`src/rtl/intra_sched_pkg.sv`:
```
// Shared types, codes and helpers for the intra prediction block scheduler.
package intra_sched_pkg;

  typedef enum logic [2:0] {
    StIdle,
    StExtract,
    StWaitExt,
    StPredict,
    StAdvance,
    StDone
  } sched_state_e;

  localparam logic [1:0] SZ_4X4   = 2'd0;
  localparam logic [1:0] SZ_8X8   = 2'd1;
  localparam logic [1:0] SZ_16X16 = 2'd2;

  localparam logic [1:0] PL_Y  = 2'd0;
  localparam logic [1:0] PL_CB = 2'd1;
  localparam logic [1:0] PL_CR = 2'd2;

  // Pixel offset of a 4x4 luma sub-block inside its MB, H.264 decoding order.
  // Returns {y[3:0], x[3:0]}.
  function automatic logic [7:0] blk4_offset(input logic [3:0] blk);
    return {blk[3], blk[1], 2'b00, blk[2], blk[0], 2'b00};
  endfunction

endpackage

```
`src/rtl/intra_block_scheduler_if.sv`:
```
// Control/descriptor bundle between the scheduler and its extractor/predictor.
interface intra_block_scheduler_if;
  logic        start;
  logic        mode_4x4;
  logic        pred_done;
  logic        ext_enable;
  logic [31:0] ext_mbnumber;
  logic [1:0]  ext_size;
  logic [1:0]  ext_plane;
  logic        pred_start;
  logic        busy;
  logic        frame_done;

  // Scheduler side.
  modport master (
    input  start, mode_4x4, pred_done,
    output ext_enable, ext_mbnumber, ext_size, ext_plane, pred_start, busy, frame_done
  );

  // Environment side (frame control, extractor, predictor).
  modport slave (
    output start, mode_4x4, pred_done,
    input  ext_enable, ext_mbnumber, ext_size, ext_plane, pred_start, busy, frame_done
  );
endinterface

```
`src/rtl/mb_raster_counter.sv`:
```
// Macroblock position counter walking the picture in raster order.
module mb_raster_counter #(
  parameter int unsigned MbCols = 80,
  parameter int unsigned MbRows = 45
) (
  input  logic        clk,
  input  logic        reset,
  input  logic        step_i,
  input  logic        clear_i,
  output logic [15:0] mb_x_o,
  output logic [15:0] mb_y_o,
  output logic [15:0] mb_x_nxt_o,
  output logic [15:0] mb_y_nxt_o,
  output logic        last_mb_o
);

  localparam logic [15:0] LastCol = 16'(MbCols - 1);
  localparam logic [15:0] LastRow = 16'(MbRows - 1);

  logic [15:0] mb_x_q, mb_x_d, mb_y_q, mb_y_d;
  logic        wrap;

  // Position after one step; exposed so the parent can register the next descriptor.
  always_comb begin
    wrap       = (mb_x_q == LastCol);
    mb_x_nxt_o = wrap ? 16'd0 : mb_x_q + 16'd1;
    mb_y_nxt_o = mb_y_q;
    if (wrap) mb_y_nxt_o = (mb_y_q == LastRow) ? 16'd0 : mb_y_q + 16'd1;
    mb_x_d = mb_x_q;
    mb_y_d = mb_y_q;
    if (clear_i) begin
      mb_x_d = 16'd0;
      mb_y_d = 16'd0;
    end else if (step_i) begin
      mb_x_d = mb_x_nxt_o;
      mb_y_d = mb_y_nxt_o;
    end
  end

  // Position registers.
  always_ff @(posedge clk or negedge reset) begin
    if (!reset) begin
      mb_x_q <= 16'd0;
      mb_y_q <= 16'd0;
    end else begin
      mb_x_q <= mb_x_d;
      mb_y_q <= mb_y_d;
    end
  end

  assign mb_x_o    = mb_x_q;
  assign mb_y_o    = mb_y_q;
  assign last_mb_o = (mb_x_q == LastCol) && (mb_y_q == LastRow);

endmodule

```
`src/rtl/intra_block_scheduler.sv`:
```
// Frame-level intra prediction sequencer: MB raster walk, luma/chroma block order,
// extractor enable + latency wait, predictor start/done handshake.
module intra_block_scheduler
  import intra_sched_pkg::*;
#(
  parameter int unsigned PIC_W     = 1280,
  parameter int unsigned PIC_H     = 720,
  parameter int unsigned EXT_LAT   = 1,
  parameter int unsigned CHROMA_EN = 1
) (
  input logic                     clk,
  input logic                     reset,
  intra_block_scheduler_if.master bus
);

  localparam int unsigned MbCols = PIC_W / 16;
  localparam int unsigned MbRows = PIC_H / 16;

  sched_state_e state_q, state_d;
  logic         mode4_q, mode4_d;
  logic [3:0]   blk_q, blk_d;
  logic [1:0]   plane_q, plane_d;
  logic [3:0]   lat_q, lat_d;
  logic         busy_q, busy_d;
  logic         pred_start_q, pred_start_d;
  logic [31:0]  mbn_q, mbn_d;
  logic [1:0]   size_q, size_d;

  logic [15:0]  mb_x, mb_y, mb_x_nxt, mb_y_nxt;
  logic         last_mb, cnt_step, cnt_clear;

  mb_raster_counter #(
    .MbCols (MbCols),
    .MbRows (MbRows)
  ) u_raster (
    .clk        (clk),
    .reset      (reset),
    .step_i     (cnt_step),
    .clear_i    (cnt_clear),
    .mb_x_o     (mb_x),
    .mb_y_o     (mb_y),
    .mb_x_nxt_o (mb_x_nxt),
    .mb_y_nxt_o (mb_y_nxt),
    .last_mb_o  (last_mb)
  );

  // Candidate descriptors for the block that follows the current one.
  logic [3:0]  blk_nxt;
  logic [7:0]  blk_off;
  logic [31:0] sub_mbn, chroma_mbn, next_mb_mbn;
  logic        last_luma;

  assign blk_nxt     = blk_q + 4'd1;
  assign blk_off     = blk4_offset(blk_nxt);
  assign sub_mbn     = {(mb_y << 4) + {12'd0, blk_off[7:4]}, (mb_x << 4) + {12'd0, blk_off[3:0]}};
  assign chroma_mbn  = {mb_y << 3, mb_x << 3};
  assign next_mb_mbn = {mb_y_nxt << 4, mb_x_nxt << 4};
  assign last_luma   = !mode4_q || (blk_q == 4'd15);

  // Next-state, block sequencing and descriptor selection.
  always_comb begin
    state_d      = state_q;
    mode4_d      = mode4_q;
    blk_d        = blk_q;
    plane_d      = plane_q;
    lat_d        = lat_q;
    busy_d       = busy_q;
    pred_start_d = 1'b0;
    mbn_d        = mbn_q;
    size_d       = size_q;
    cnt_step     = 1'b0;
    cnt_clear    = 1'b0;

    unique case (state_q)
      StIdle: begin
        if (bus.start) begin
          state_d   = StExtract;
          mode4_d   = bus.mode_4x4;
          busy_d    = 1'b1;
          blk_d     = 4'd0;
          plane_d   = PL_Y;
          cnt_clear = 1'b1;
          mbn_d     = 32'd0;
          size_d    = bus.mode_4x4 ? SZ_4X4 : SZ_16X16;
        end
      end
      StExtract: begin
        state_d = StWaitExt;
        lat_d   = 4'(EXT_LAT);
      end
      StWaitExt: begin
        lat_d = lat_q - 4'd1;
        if (lat_q == 4'd1) begin
          state_d      = StPredict;
          pred_start_d = 1'b1;
        end
      end
      StPredict: begin
        if (bus.pred_done) state_d = StAdvance;
      end
      StAdvance: begin
        state_d = StExtract;
        if (plane_q == PL_Y && !last_luma) begin
          blk_d = blk_nxt;
          mbn_d = sub_mbn;
        end else if (plane_q == PL_Y && CHROMA_EN != 0) begin
          plane_d = PL_CB;
          blk_d   = 4'd0;
          mbn_d   = chroma_mbn;
          size_d  = SZ_8X8;
        end else if (plane_q == PL_CB) begin
          plane_d = PL_CR;
        end else if (last_mb) begin
          state_d = StDone;
          busy_d  = 1'b0;
        end else begin
          cnt_step = 1'b1;
          plane_d  = PL_Y;
          blk_d    = 4'd0;
          mbn_d    = next_mb_mbn;
          size_d   = mode4_q ? SZ_4X4 : SZ_16X16;
        end
      end
      StDone: begin
        state_d = StIdle;
      end
      default: state_d = StIdle;
    endcase
  end

  // State and descriptor registers; reset abandons any frame in flight.
  always_ff @(posedge clk or negedge reset) begin
    if (!reset) begin
      state_q      <= StIdle;
      mode4_q      <= 1'b0;
      blk_q        <= 4'd0;
      plane_q      <= PL_Y;
      lat_q        <= 4'd0;
      busy_q       <= 1'b0;
      pred_start_q <= 1'b0;
      mbn_q        <= 32'd0;
      size_q       <= SZ_4X4;
    end else begin
      state_q      <= state_d;
      mode4_q      <= mode4_d;
      blk_q        <= blk_d;
      plane_q      <= plane_d;
      lat_q        <= lat_d;
      busy_q       <= busy_d;
      pred_start_q <= pred_start_d;
      mbn_q        <= mbn_d;
      size_q       <= size_d;
    end
  end

  assign bus.ext_enable   = (state_q == StExtract);
  assign bus.frame_done   = (state_q == StDone);
  assign bus.pred_start   = pred_start_q;
  assign bus.busy         = busy_q;
  assign bus.ext_mbnumber = mbn_q;
  assign bus.ext_size     = size_q;
  assign bus.ext_plane    = plane_q;

endmodule

```
`src/flat_wrapper.sv`:
```
// flat-port wrapper written by rule: the top's interface ports become plain ports
module intra_block_scheduler_flat import intra_sched_pkg::*;
#(
  parameter int unsigned PIC_W     = 1280,
  parameter int unsigned PIC_H     = 720,
  parameter int unsigned EXT_LAT   = 1,
  parameter int unsigned CHROMA_EN = 1
)
  (clk, reset, bus_start, bus_mode_4x4, bus_pred_done, bus_ext_enable, bus_ext_mbnumber, bus_ext_size, bus_ext_plane, bus_pred_start, bus_busy, bus_frame_done);
  intra_block_scheduler_if bus_i ();
  input logic clk;
  input logic reset;
  input wire logic [$bits(bus_i.start)-1:0] bus_start;
  input wire logic [$bits(bus_i.mode_4x4)-1:0] bus_mode_4x4;
  input wire logic [$bits(bus_i.pred_done)-1:0] bus_pred_done;
  output wire logic [$bits(bus_i.ext_enable)-1:0] bus_ext_enable;
  output wire logic [$bits(bus_i.ext_mbnumber)-1:0] bus_ext_mbnumber;
  output wire logic [$bits(bus_i.ext_size)-1:0] bus_ext_size;
  output wire logic [$bits(bus_i.ext_plane)-1:0] bus_ext_plane;
  output wire logic [$bits(bus_i.pred_start)-1:0] bus_pred_start;
  output wire logic [$bits(bus_i.busy)-1:0] bus_busy;
  output wire logic [$bits(bus_i.frame_done)-1:0] bus_frame_done;
  assign bus_i.start = bus_start;
  assign bus_i.mode_4x4 = bus_mode_4x4;
  assign bus_i.pred_done = bus_pred_done;
  assign bus_ext_enable = bus_i.ext_enable;
  assign bus_ext_mbnumber = bus_i.ext_mbnumber;
  assign bus_ext_size = bus_i.ext_size;
  assign bus_ext_plane = bus_i.ext_plane;
  assign bus_pred_start = bus_i.pred_start;
  assign bus_busy = bus_i.busy;
  assign bus_frame_done = bus_i.frame_done;
  intra_block_scheduler #(.PIC_W(PIC_W), .PIC_H(PIC_H), .EXT_LAT(EXT_LAT), .CHROMA_EN(CHROMA_EN)) u_core (.clk(clk), .reset(reset), .bus(bus_i));
endmodule
```
`config.mk`:
```
export PLATFORM = ihp-sg13g2
export DESIGN_NAME = intra_block_scheduler_flat
export DESIGN_NICKNAME = d
export VERILOG_FILES = /design/src/rtl/intra_sched_pkg.sv /design/src/rtl/intra_block_scheduler_if.sv /design/src/rtl/mb_raster_counter.sv /design/src/rtl/intra_block_scheduler.sv /design/src/flat_wrapper.sv
export SDC_FILE = /design/constraint.sdc
export NUM_CORES = 1
export LEC_CHECK = 0
export ABC_AREA = 1
export ABC_CLOCK_PERIOD_IN_PS = 4200
export BUFFER_PORTS_ARGS = -buffer_cell sg13g2_buf_2
export CORE_UTILIZATION = 40
export CTS_CLUSTER_DIAMETER = 50
export DETAILED_ROUTE_END_ITERATION = 8
export GPL_TIMING_DRIVEN = 1
export SYNTH_ARGS = -nofsm -noshare
export SYNTH_HDL_FRONTEND = slang
export SYNTH_SLANG_ARGS = --single-unit
```
`constraint.sdc`:
```
create_clock -name clk -period 4.2 [get_ports clk]
set_input_delay 0.84 -clock clk [delete_from_list [all_inputs] [get_ports clk]]
set_output_delay 0.84 -clock clk [all_outputs]
set_load 0.02 [all_outputs]
```
==> impl_metrics.tcl, run 1 <==
set metrics [dict create \
    status "finished with violations" \
    violations "fanout limit" \
    wl_um 14900 \
    die_height_um 173 \
    finalClockSkew_ns 0.00519 \
    die_area_um2 29800 \
    min_period_over_period_pct 53.4 \
    synth.ff_latch_count 76 \
    grt_usage_pct 7.11 \
    placed_cells 580 \
    yosys_most_used_dff "dfrbpq_1" \
    power_leakage_nw 682 \
    placed_cell_area_um2 7920 \
    setup_slack_ns 1.96 \
    timing.critical_path.from "u_core.u_raster.mb_x_o[0]" \
    reg2reg_from "u_core.u_raster.mb_x_o[0]" \
    worst_ir_drop_vdd_mv 4.34 \
    global_route.overflow_total 0 \
    drt_iter0_drc 206 \
    worst_endpoint_data_arrival_time_ns 2.46 \
    routed-via-count 3831 \
    timing.final.hold_violations 0 \
    die_x_um 173 \
    crit_fanout 8 \
    netlist-cell-type-count 29 \
    clkSlewWorstSetupHoldPaths_ns 0.04 \
    num_rows 36 \
    drt-vias-per-instance 6.37 \
    grt_antenna_before_repair 0 \
    grt_pass1_vias 3892 \
    pins_over_their_fanout_limit 1 \
    grt.busiest_layer "Metal2" \
    clock.fmax_mhz 446 \
    finalPower_mw 2.15 \
    metal2_usage_pct 17.9 \
    worst_min_delay_path_category "reg -> reg" \
    clock_tree_from_tritoncts "built" \
    h-tree-depth 4 \
    clkSinkCount 76 \
    gp_routability_congestion 0.465 \
    clk-insertion-delay-late_ns 0.33 \
    io-pin-count 45 \
    postCtsHoldBufs 0 \
    drt_drc_violations_left 0 \
    worst-slew-pin-transition_ns 0.368 \
    hp-start "u_core.bus.ext_mbnumber[22]" \
    finalMaxSlewViolations 0 \
    clock_tree.buffer_depth 2 \
    start_util_pct 40.5 \
    worst_max_slew_margin_expressed_relative_to_the_limit_pct 85.3 \
    syn-instance-count 535 \
    clock_period_minus_final_worst_setup_slack_ns 2.24 \
    final-instance-count-excl-fill 601 \
    syn_area_per_cell_um2 14.1 \
    finalNetCount 604 \
    startpoint_type "flop" \
    crit_required_ns 4.42 \
    clock_tree.root_cell "buf_4" \
    post_cts.resized_instances 0 \
    sequential_element_share_of_the_synthesized_area_pct 49.2 \
    grt_start_max_net_pins 17 \
    grt_use_metal4_pct 0 \
    setup_viol_count_final 0 \
    grt_pass1_wl_um 24300 \
    cts_bufs_inserted 17 \
    fin_tns_setup_ns 0 \
    dp_slack_ns 1.94 \
    grt.metal3_usage_pct 11.2 \
    antenna_cells_inserted 0 \
    worstSetupEndpointType "flop" \
    cap_violations 0 \
    core_area_um2 18700 \
    io_buffers 40 \
    antenna_left 0 \
    netlist_area_um2 7570 \
    synthesis.yosys.warnings 1 \
    path_class "reg -> reg" \
    wl_per_cell_um 24.8 \
    drt_first_pass_iters 5 \
    place_hpwl_um 11500 \
    fin_area_um2 8330 \
    final.hold.worst_slack_ns 0.291 \
    nWellTaps 0 \
    post_route_cells_drive_above_1_share_pct 10.8 \
    flow.area_growth_from_synthesis_pct 10.1 \
    power_density_nw_per_um2 258 \
    cts_setup_buffers 0 \
    final_cell_utilization_of_the_core_pct 44.6 \
    rsz0062_at_grt "no" \
]
## layer usage
layer / vias up / wire (um) / part of all wire, %
Metal1: 1948 / - / -
Metal2: 1754 / 7580 / 51
Metal3: 127 / 6670 / 45
Metal4: 2 / 644 / 4.3
Metal5: - / 5 / 0.034
## cell type report
class / count / area [um^2]
repair buffers: 70 / 581
fillers: 1148 / 10300
multi-input cells: 361 / 3200
inverters: 69 / 381
clock buffers: 17 / 392
flip-flops and latches: 76 / 3720
tie cells: 4 / 29.0
clock inverters: 4 / 21.8
## worst paths after layout
path                                               end  slack (ns)  depth (start not counted)
min                        u_core.bus.ext_mbnumber[22]        0.29                          2
max                         u_core.u_raster.mb_x_o[15]        1.96                         14
min reg2reg                u_core.bus.ext_mbnumber[22]        0.29                          2
max in group asynchronous            u_core.state_q[0]        2.64                          4
min in group asynchronous    u_core.u_raster.mb_y_o[3]        0.74                          1
max reg2reg                 u_core.u_raster.mb_x_o[15]        1.96                         14
## cell usage in the layout, fill, tap and decap left out
cell type  Yosys  final
nand2b_1       8      8
o21ai_1       68     68
and2_1         1      1
or2_1          1      1
mux2_1         1      1
buf_1         20     30
nor2_1        53     53
nor3_2         1      1
xor2_1         1      1
nor2b_1        6      6
buf_4          0      1
a221oi_1       5      5
nor2_2         3      3
dfrbpq_1      76     76
xnor2_1       10     10
buf_8          0     16
inv_1         66     70
nand4_1       11     11
inv_2          3      3
nand3b_1       2      2
tielo          1      4
a21o_1         6      6
a21oi_1       33     33
nor4_1         3      3
nand2_1       93     93
nor2b_2        1      1
nand3_1       23     23
a22oi_1       15     15
buf_2          7     40
nor3_1        16     16
## synthesized netlist by cell type (8+ instances only)
library cell  instances  area share, %
nand2_1              93            8.9
inv_1                66            4.7
nor3_1               16            1.9
a21oi_1              33            4.0
nor2_1               53            5.1
buf_1                20            1.9
dfrbpq_1             76             49
nand2b_1              8           0.96
nand3_1              23            2.8
xnor2_1              10            1.9
a22oi_1              15            2.1
o21ai_1              68            8.2
nand4_1              11            1.6
## kinds of logic (layout without fill, tap and decap cells)
| group | Yosys count | after routing | share of synthesized area, % |
|---|---|---|---|
| XOR/XNOR | 11 | 11 | 2.11 |
| multiplexers | 1 | 1 | 0.240 |
| buffers and inverters | 97 | 160 | 8.39 |
| AO/OA/AOI/OAI | 127 | 127 | 16.2 |
| AND/OR/NAND/NOR | 222 | 222 | 23.8 |
| other | 1 | 4 | 0.0959 |
| flip-flops | 76 | 76 | 49.2 |
## flip-flops by register name, summed over array words and instances (netlist names)
name                     cells
u_core.blk_q                 4
u_core.state_q               3
u_core.bus.ext_plane         2
u_core.mode4_q               1
u_core.bus.ext_mbnumber     26
u_core.lat_q                 4
u_core.bus.ext_size          2
u_core.bus.pred_start        1
u_core.bus.busy              1
u_core.u_raster.mb_x_o      16
u_core.u_raster.mb_y_o      16
## critical path: stages (launching register included)
cell      delay, ns
dfrbpq_1       0.26
nand3_1        0.20
nor2_2         0.18
nand3_1        0.28
inv_2          0.11
nand2_1        0.13
nand3_1        0.10
buf_1          0.19
nand2_1        0.13
buf_1          0.18
inv_1          0.15
nor2_1         0.07
nand3_1        0.05
nand2_1        0.05
nor2_1         0.05
## where the power goes
| part | internal, mW | switching, mW |
|---|---|---|
| Combinational | 0.139 | 0.359 |
| Clock | 0.290 | 0.192 |
| Sequential | 1.12 | 0.0468 |
| Total | 1.55 | 0.598 |
(Power assumes the default switching activity.)
==> inputs of run 2 (changes only) <==
Settings changed: ABC_CLOCK_PERIOD_IN_PS 4200 to 1900.
Clock period 4.2 ns to 1.9 ns, I/O delays scaled along.
==> run 2 against run 1 <==
  * Sequential power up 120%
  * Clock-buffer cell count unchanged
  * Non-clock buffer count up 20
  * Largest power group unchanged
  * Register-to-register slack lost 1.8 ns
  * Clock power rose by 120%
  * Maximum frequency rose by 27%
  * Critical path depth fell by 3
  * Hold slack worse by 0.068 ns
  * The run still ends with fanout limit unresolved
  * Flip-flop and latch count stayed put
  * Largest cell class unchanged
  * Global-route usage up 0.26 points
==> impl_metrics.tcl, run 2 (synthesis results as in run 1) <==
set metrics [dict create \
    grt_pass1_wl_um 24900 \
    fraction_of_power_consumed_by_sequential_logic_pct 53.4 \
    critPathMostFrequentCell "nand3_1" \
    worstSetupEndpointType "flop" \
    slowest_stage "dfrbpq_1" \
    post_route_cells_drive_above_1_share_pct 11.1 \
    drt-vias-per-instance 6.35 \
    switching_power_mw 1.36 \
    gp_routability_congestion 0.469 \
    hold_depth 3 \
    timing.final.hold_violations 0 \
    drt_first_pass_iters 4 \
    power_leakage_nw 667 \
    finalMaxSlewViolations 0 \
    sw_frac_of_total_pct 28.3 \
    die_height_um 173 \
    grt_usage_pct 7.37 \
    violations "fanout limit" \
    place_hpwl_um 11900 \
    share_comb_of_total_power_pct 24.2 \
    crit_fanout 8 \
    drt_drc_violations_left 0 \
    clock_tree_from_tritoncts "built" \
    clkSinkCount 76 \
    share_clk_of_total_power_pct 22.4 \
    status "finished with violations" \
    grt_pass1_vias 3930 \
    clkSlewWorstSetupHoldPaths_ns 0.04 \
    rsz0062_at_grt "no" \
    final_cell_utilization_of_the_core_pct 45.4 \
    core_area_um2 18700 \
    io-pin-count 45 \
    reg2reg_depth 11 \
    final_common_cell "nand2_1" \
    io_buffers 40 \
    worst_ir_drop_vdd_mv 11.5 \
    global_route.overflow_total 0 \
    worst_endpoint_data_arrival_time_ns 1.97 \
    antenna_cells_inserted 0 \
    clock.fmax_mhz 568 \
    clock_tree.buffer_depth 2 \
    most-common-layout-cells "93 x nand2_1, 76 x dfrbpq_1, 70 x inv_1" \
    startpoint_type "flop" \
    routed-via-count 3945 \
    nWellTaps 0 \
    dp_slack_ns 0.119 \
    setup_viol_count_final 0 \
    largest_reg_flops 26 \
    power_density_nw_per_um2 567 \
    start_util_pct 40.5 \
    critical_path.max_stage_delay_ns 0.21 \
    antenna_left 0 \
    internal_power_component_mw 3.45 \
    wl_um 15500 \
    path_cells "nand3_1 -> nor2_2 -> nand3_1 -> inv_2 -> nand2_1 -> nor2b_1 -> nand2b_1 -> buf_2 -> buf_1 -> a21oi_1 -> o21ai_1" \
    finalClockSkew_ns 0.00483 \
    worst_min_delay_path_category "in -> reg" \
    worst_max_slew_margin_expressed_relative_to_the_limit_pct 85.2 \
    clock_tree.root_cell "buf_4" \
    finalNetCount 624 \
    setup_slack_ns 0.140 \
    cap_violations 0 \
    die_x_um 173 \
    flow.area_growth_from_synthesis_pct 12.1 \
    clock_period_minus_final_worst_setup_slack_ns 1.76 \
    h-tree-depth 4 \
    min_period_over_period_pct 92.6 \
    crit_required_ns 2.11 \
    clk-insertion-delay-late_ns 0.34 \
    grt_start_max_net_pins 17 \
    grt_antenna_before_repair 0 \
    fin_tns_setup_ns 0 \
    worst-slew-pin-transition_ns 0.370 \
    num_rows 36 \
    pins_over_their_fanout_limit 1 \
    die_area_um2 29800 \
    drt_iter0_drc 198 \
    cts_bufs_inserted 17 \
    wl_per_cell_um 25.0 \
    path_class "reg -> reg" \
]
-- run 2: power by group through the flow --
stage                     Sequential, mW  Combinational (mW)  Clock (mW)
after global routing                2.59                1.32        1.17
after floorplan                     2.62               0.723           0
after detailed placement            2.60                1.17           0
after CTS                           2.57                1.18        1.10
after global placement              2.59                1.15           0
final                               2.57                1.16        1.08
-- run 2: timing repair --
| action | CTS | global route |
|---|---|---|
| setup buffers | 0 | 3 |
| endpoints found under the setup margin | 0 | 17 |
| gates resized for setup | 0 | 1 |
| hold buffers | 0 | 0 |
-- run 2: area by class of cell --
| class | count | area (um^2) |
|---|---|---|
| clock buffer | 17 | 392 |
| clock inverter | 4 | 21.8 |
| fill | 1163 | 10200 |
| inverter | 69 | 381 |
| multi-input combinational | 361 | 3200 |
| sequential | 76 | 3720 |
| tie | 4 | 29.0 |
| timing repair buffer | 90 | 733 |
-- run 2: path summary, 6_finish.rpt --
check / start / to / slack, ns
max reg2reg: u_core.u_raster.mb_x_o[2] / u_core.bus.ext_mbnumber[4] / 0.14
min: bus_mode_4x4 / u_core.mode4_q / 0.22
max: u_core.u_raster.mb_x_o[2] / u_core.bus.ext_mbnumber[4] / 0.14
min reg2reg: u_core.bus.ext_mbnumber[6] / u_core.bus.ext_mbnumber[6] / 0.29
max in group asynchronous: reset / u_core.lat_q[2] / 1.11
min in group asynchronous: reset / u_core.bus.ext_mbnumber[14] / 0.43
-- run 2: metal layers --
metal | vias up | global-route usage (%) | wire, um
Metal4 | 0 | 0.123 | 739
Metal5 | - | 0 | 0
Metal2 | 1831 | 18.4 | 7920
Metal1 | 1993 | - | -
Metal3 | 121 | 11.7 | 6870
-- run 2: critical path: cells and delay by family, from the launching register on --
kind | cells | cell delay [ns]
AO/OA/AOI/OAI | 2 | 0.15
buffers and inverters | 3 | 0.38
flip-flops | 1 | 0.21
AND/OR/NAND/NOR | 6 | 0.88
-- run 2: metrics by stage --
stage | hold slack [ns] | std cells | power, mW | area [um^2]
after floorplan | 0.268 | 538 | 3.34 | 7590
after global placement | 0.278 | 597 | 3.74 | 8050
after detailed placement | 0.281 | 597 | 3.77 | 8050
after CTS | 0.204 | 618 | 4.85 | 8460
after global routing | 0.204 | 621 | 5.08 | 8480
final | 0.223 | 621 | 4.81 | 8480
==> inputs of run 3 (changes only) <==
Settings changed: CTS_BUF_LIST from default to sg13g2_buf_16.
==> run 3 against run 2 <==
  * The run still ends with fanout limit unresolved
  * Setup slack improved by 0.012 ns
  * First-iteration DRC count stayed put
  * Via count is 0.63% lower
==> impl_metrics.tcl, run 3 (synthesis results as in run 1) <==
set metrics [dict create \
    final_cell_utilization_of_the_core_pct 47.5 \
    wl_um 15600 \
    clk-insertion-delay-late_ns 0.22 \
    worstSetupEndpointType "flop" \
    wl_per_cell_um 25.1 \
    die_area_um2 29800 \
    clock.fmax_mhz 572 \
    postCtsHoldBufs 0 \
    setup_viol_count_final 0 \
    gp_routability_congestion 0.469 \
    io-pin-count 45 \
    post_route_cells_drive_above_1_share_pct 11.1 \
    drt_first_pass_iters 4 \
    grt_start_max_net_pins 17 \
    flow.area_growth_from_synthesis_pct 17.2 \
    grt_pass1_wl_um 25200 \
    timing.final.hold_violations 0 \
    placed_cells 597 \
    finalNetCount 625 \
    finalPower_mw 5.59 \
    violations "fanout limit" \
    start_util_pct 40.5 \
    most-common-layout-cells "93 x nand2_1, 76 x dfrbpq_1, 70 x inv_1" \
    clock_period_minus_final_worst_setup_slack_ns 1.75 \
    path_cells "nand3_1 -> nor2_2 -> nand3_1 -> inv_2 -> nand2_1 -> nor2b_1 -> nand2b_1 -> buf_2 -> buf_1 -> a21oi_1 -> o21ai_1" \
    h-tree-depth 4 \
    startpoint_type "flop" \
    die_x_um 173 \
    place_hpwl_um 11900 \
    fin_tns_setup_ns 0 \
    clock_tree_from_tritoncts "built" \
    crit_fanout 8 \
    power_leakage_nw 656 \
    die_height_um 173 \
    worst_endpoint_data_arrival_time_ns 1.83 \
    pins_over_their_fanout_limit 1 \
    rsz0062_at_grt "no" \
    drt-vias-per-instance 6.30 \
    io_buffers 40 \
    clock_tree.buffer_depth 2 \
    antenna_cells_inserted 0 \
    num_rows 36 \
    core_area_um2 18700 \
    global_route.overflow_total 0 \
    cap_violations 0 \
    worst_max_slew_margin_expressed_relative_to_the_limit_pct 83.2 \
    power_density_nw_per_um2 631 \
    clkSinkCount 76 \
    crit_required_ns 1.99 \
    routed-via-count 3920 \
    finalClockSkew_ns 0.00982 \
    critical_path.max_stage_delay_ns 0.21 \
    finalMaxSlewViolations 0 \
    final_common_cell "nand2_1" \
    cts_bufs_inserted 17 \
    worst_ir_drop_vdd_mv 8.31 \
    status "finished with violations" \
    drt_drc_violations_left 0 \
    worst-slew-pin-transition_ns 0.421 \
    slowest_stage "dfrbpq_1" \
    grt_usage_pct 7.42 \
    nWellTaps 0 \
    clkSlewWorstSetupHoldPaths_ns 0.02 \
    path_class "reg -> reg" \
    grt_antenna_before_repair 0 \
    worst_min_delay_path_category "reg -> reg" \
    drt_iter0_drc 198 \
    min_period_over_period_pct 92.0 \
    cpLargestDelayFamily "simple AND/OR/NAND/NOR gates" \
    final-instance-count-excl-fill 622 \
    grt_pass1_vias 3937 \
    clock_tree.root_cell "buf_16" \
    largest_reg_flops 26 \
    antenna_left 0 \
    timing.critical_path.buf_inv 3 \
    critPathMostFrequentCell "nand3_1" \
]
-- run 3: changes by cell type in the layout (fill, tap and decap cells not counted) --
cell and delta:
buf_16 +17, buf_4 -1, buf_1 +1, buf_8 -16
-- run 3: tightest hold or removal path, cell delays in order, from the launching register on --
cell	delay, ns
dfrbpq_1	0.17
nand2_1	0.04
o21ai_1	0.04
-- run 3: per-stage QoR --
stage          setup WS [ns]  instance area [um^2]  hold slack [ns]
2_1_floorplan          0.319                  7590            0.268
3_3_place_gp           0.196                  8050            0.278
3_5_place_dp           0.119                  8050            0.281
4_1_cts               0.0947                  8840            0.290
5_1_grt              0.00268                  8870            0.302
6_report               0.152                  8870            0.289
-- run 3: power breakdown --
group / internal (mW) / switching [mW] / total, mW
sequential: 2.48 / 0.0959 / 2.58
clock: 1.29 / 0.541 / 1.84
combinational: 0.333 / 0.847 / 1.18
-- run 3: what timing repair did --
item                                    4_1_cts  5_1_grt
endpoints found under the setup margin        0       18
setup buffers                                 0        4
resized for setup                             0        1
-- run 3: layout make-up --
type,count,area (um^2)
Clock buffer,17,771
Clock inverter,4,21.8
Fill cell,1128,9810
Inverter,69,381
Multi-Input combinational cell,361,3200
Sequential cell,76,3720
Tie cell,4,29.0
Timing Repair Buffer,91,740
-- run 3: path summary, 6_finish.rpt --
path	cells after the start	slack (ns)	to	start
max	11	0.15	u_core.bus.ext_mbnumber[4]	u_core.u_raster.mb_x_o[2]
min	2	0.29	u_core.bus.ext_mbnumber[6]	u_core.bus.ext_mbnumber[6]
max reg2reg	11	0.15	u_core.bus.ext_mbnumber[4]	u_core.u_raster.mb_x_o[2]
min reg2reg	2	0.29	u_core.bus.ext_mbnumber[6]	u_core.bus.ext_mbnumber[6]
max in group asynchronous	3	1.00	u_core.lat_q[2]	reset
min in group asynchronous	2	0.54	u_core.bus.ext_mbnumber[14]	reset
-- run 3: per-layer routing --
| layer | vias up | wire [um] | track usage [%] | share of wire (%) |
|---|---|---|---|---|
| Metal1 | 1989 | - | - | - |
| Metal2 | 1832 | 8010 | 18.9 | 51 |
| Metal3 | 97 | 6980 | 11.5 | 45 |
| Metal4 | 2 | 627 | 0.0153 | 4.0 |
| Metal5 | - | 20 | 0 | 0.13 |
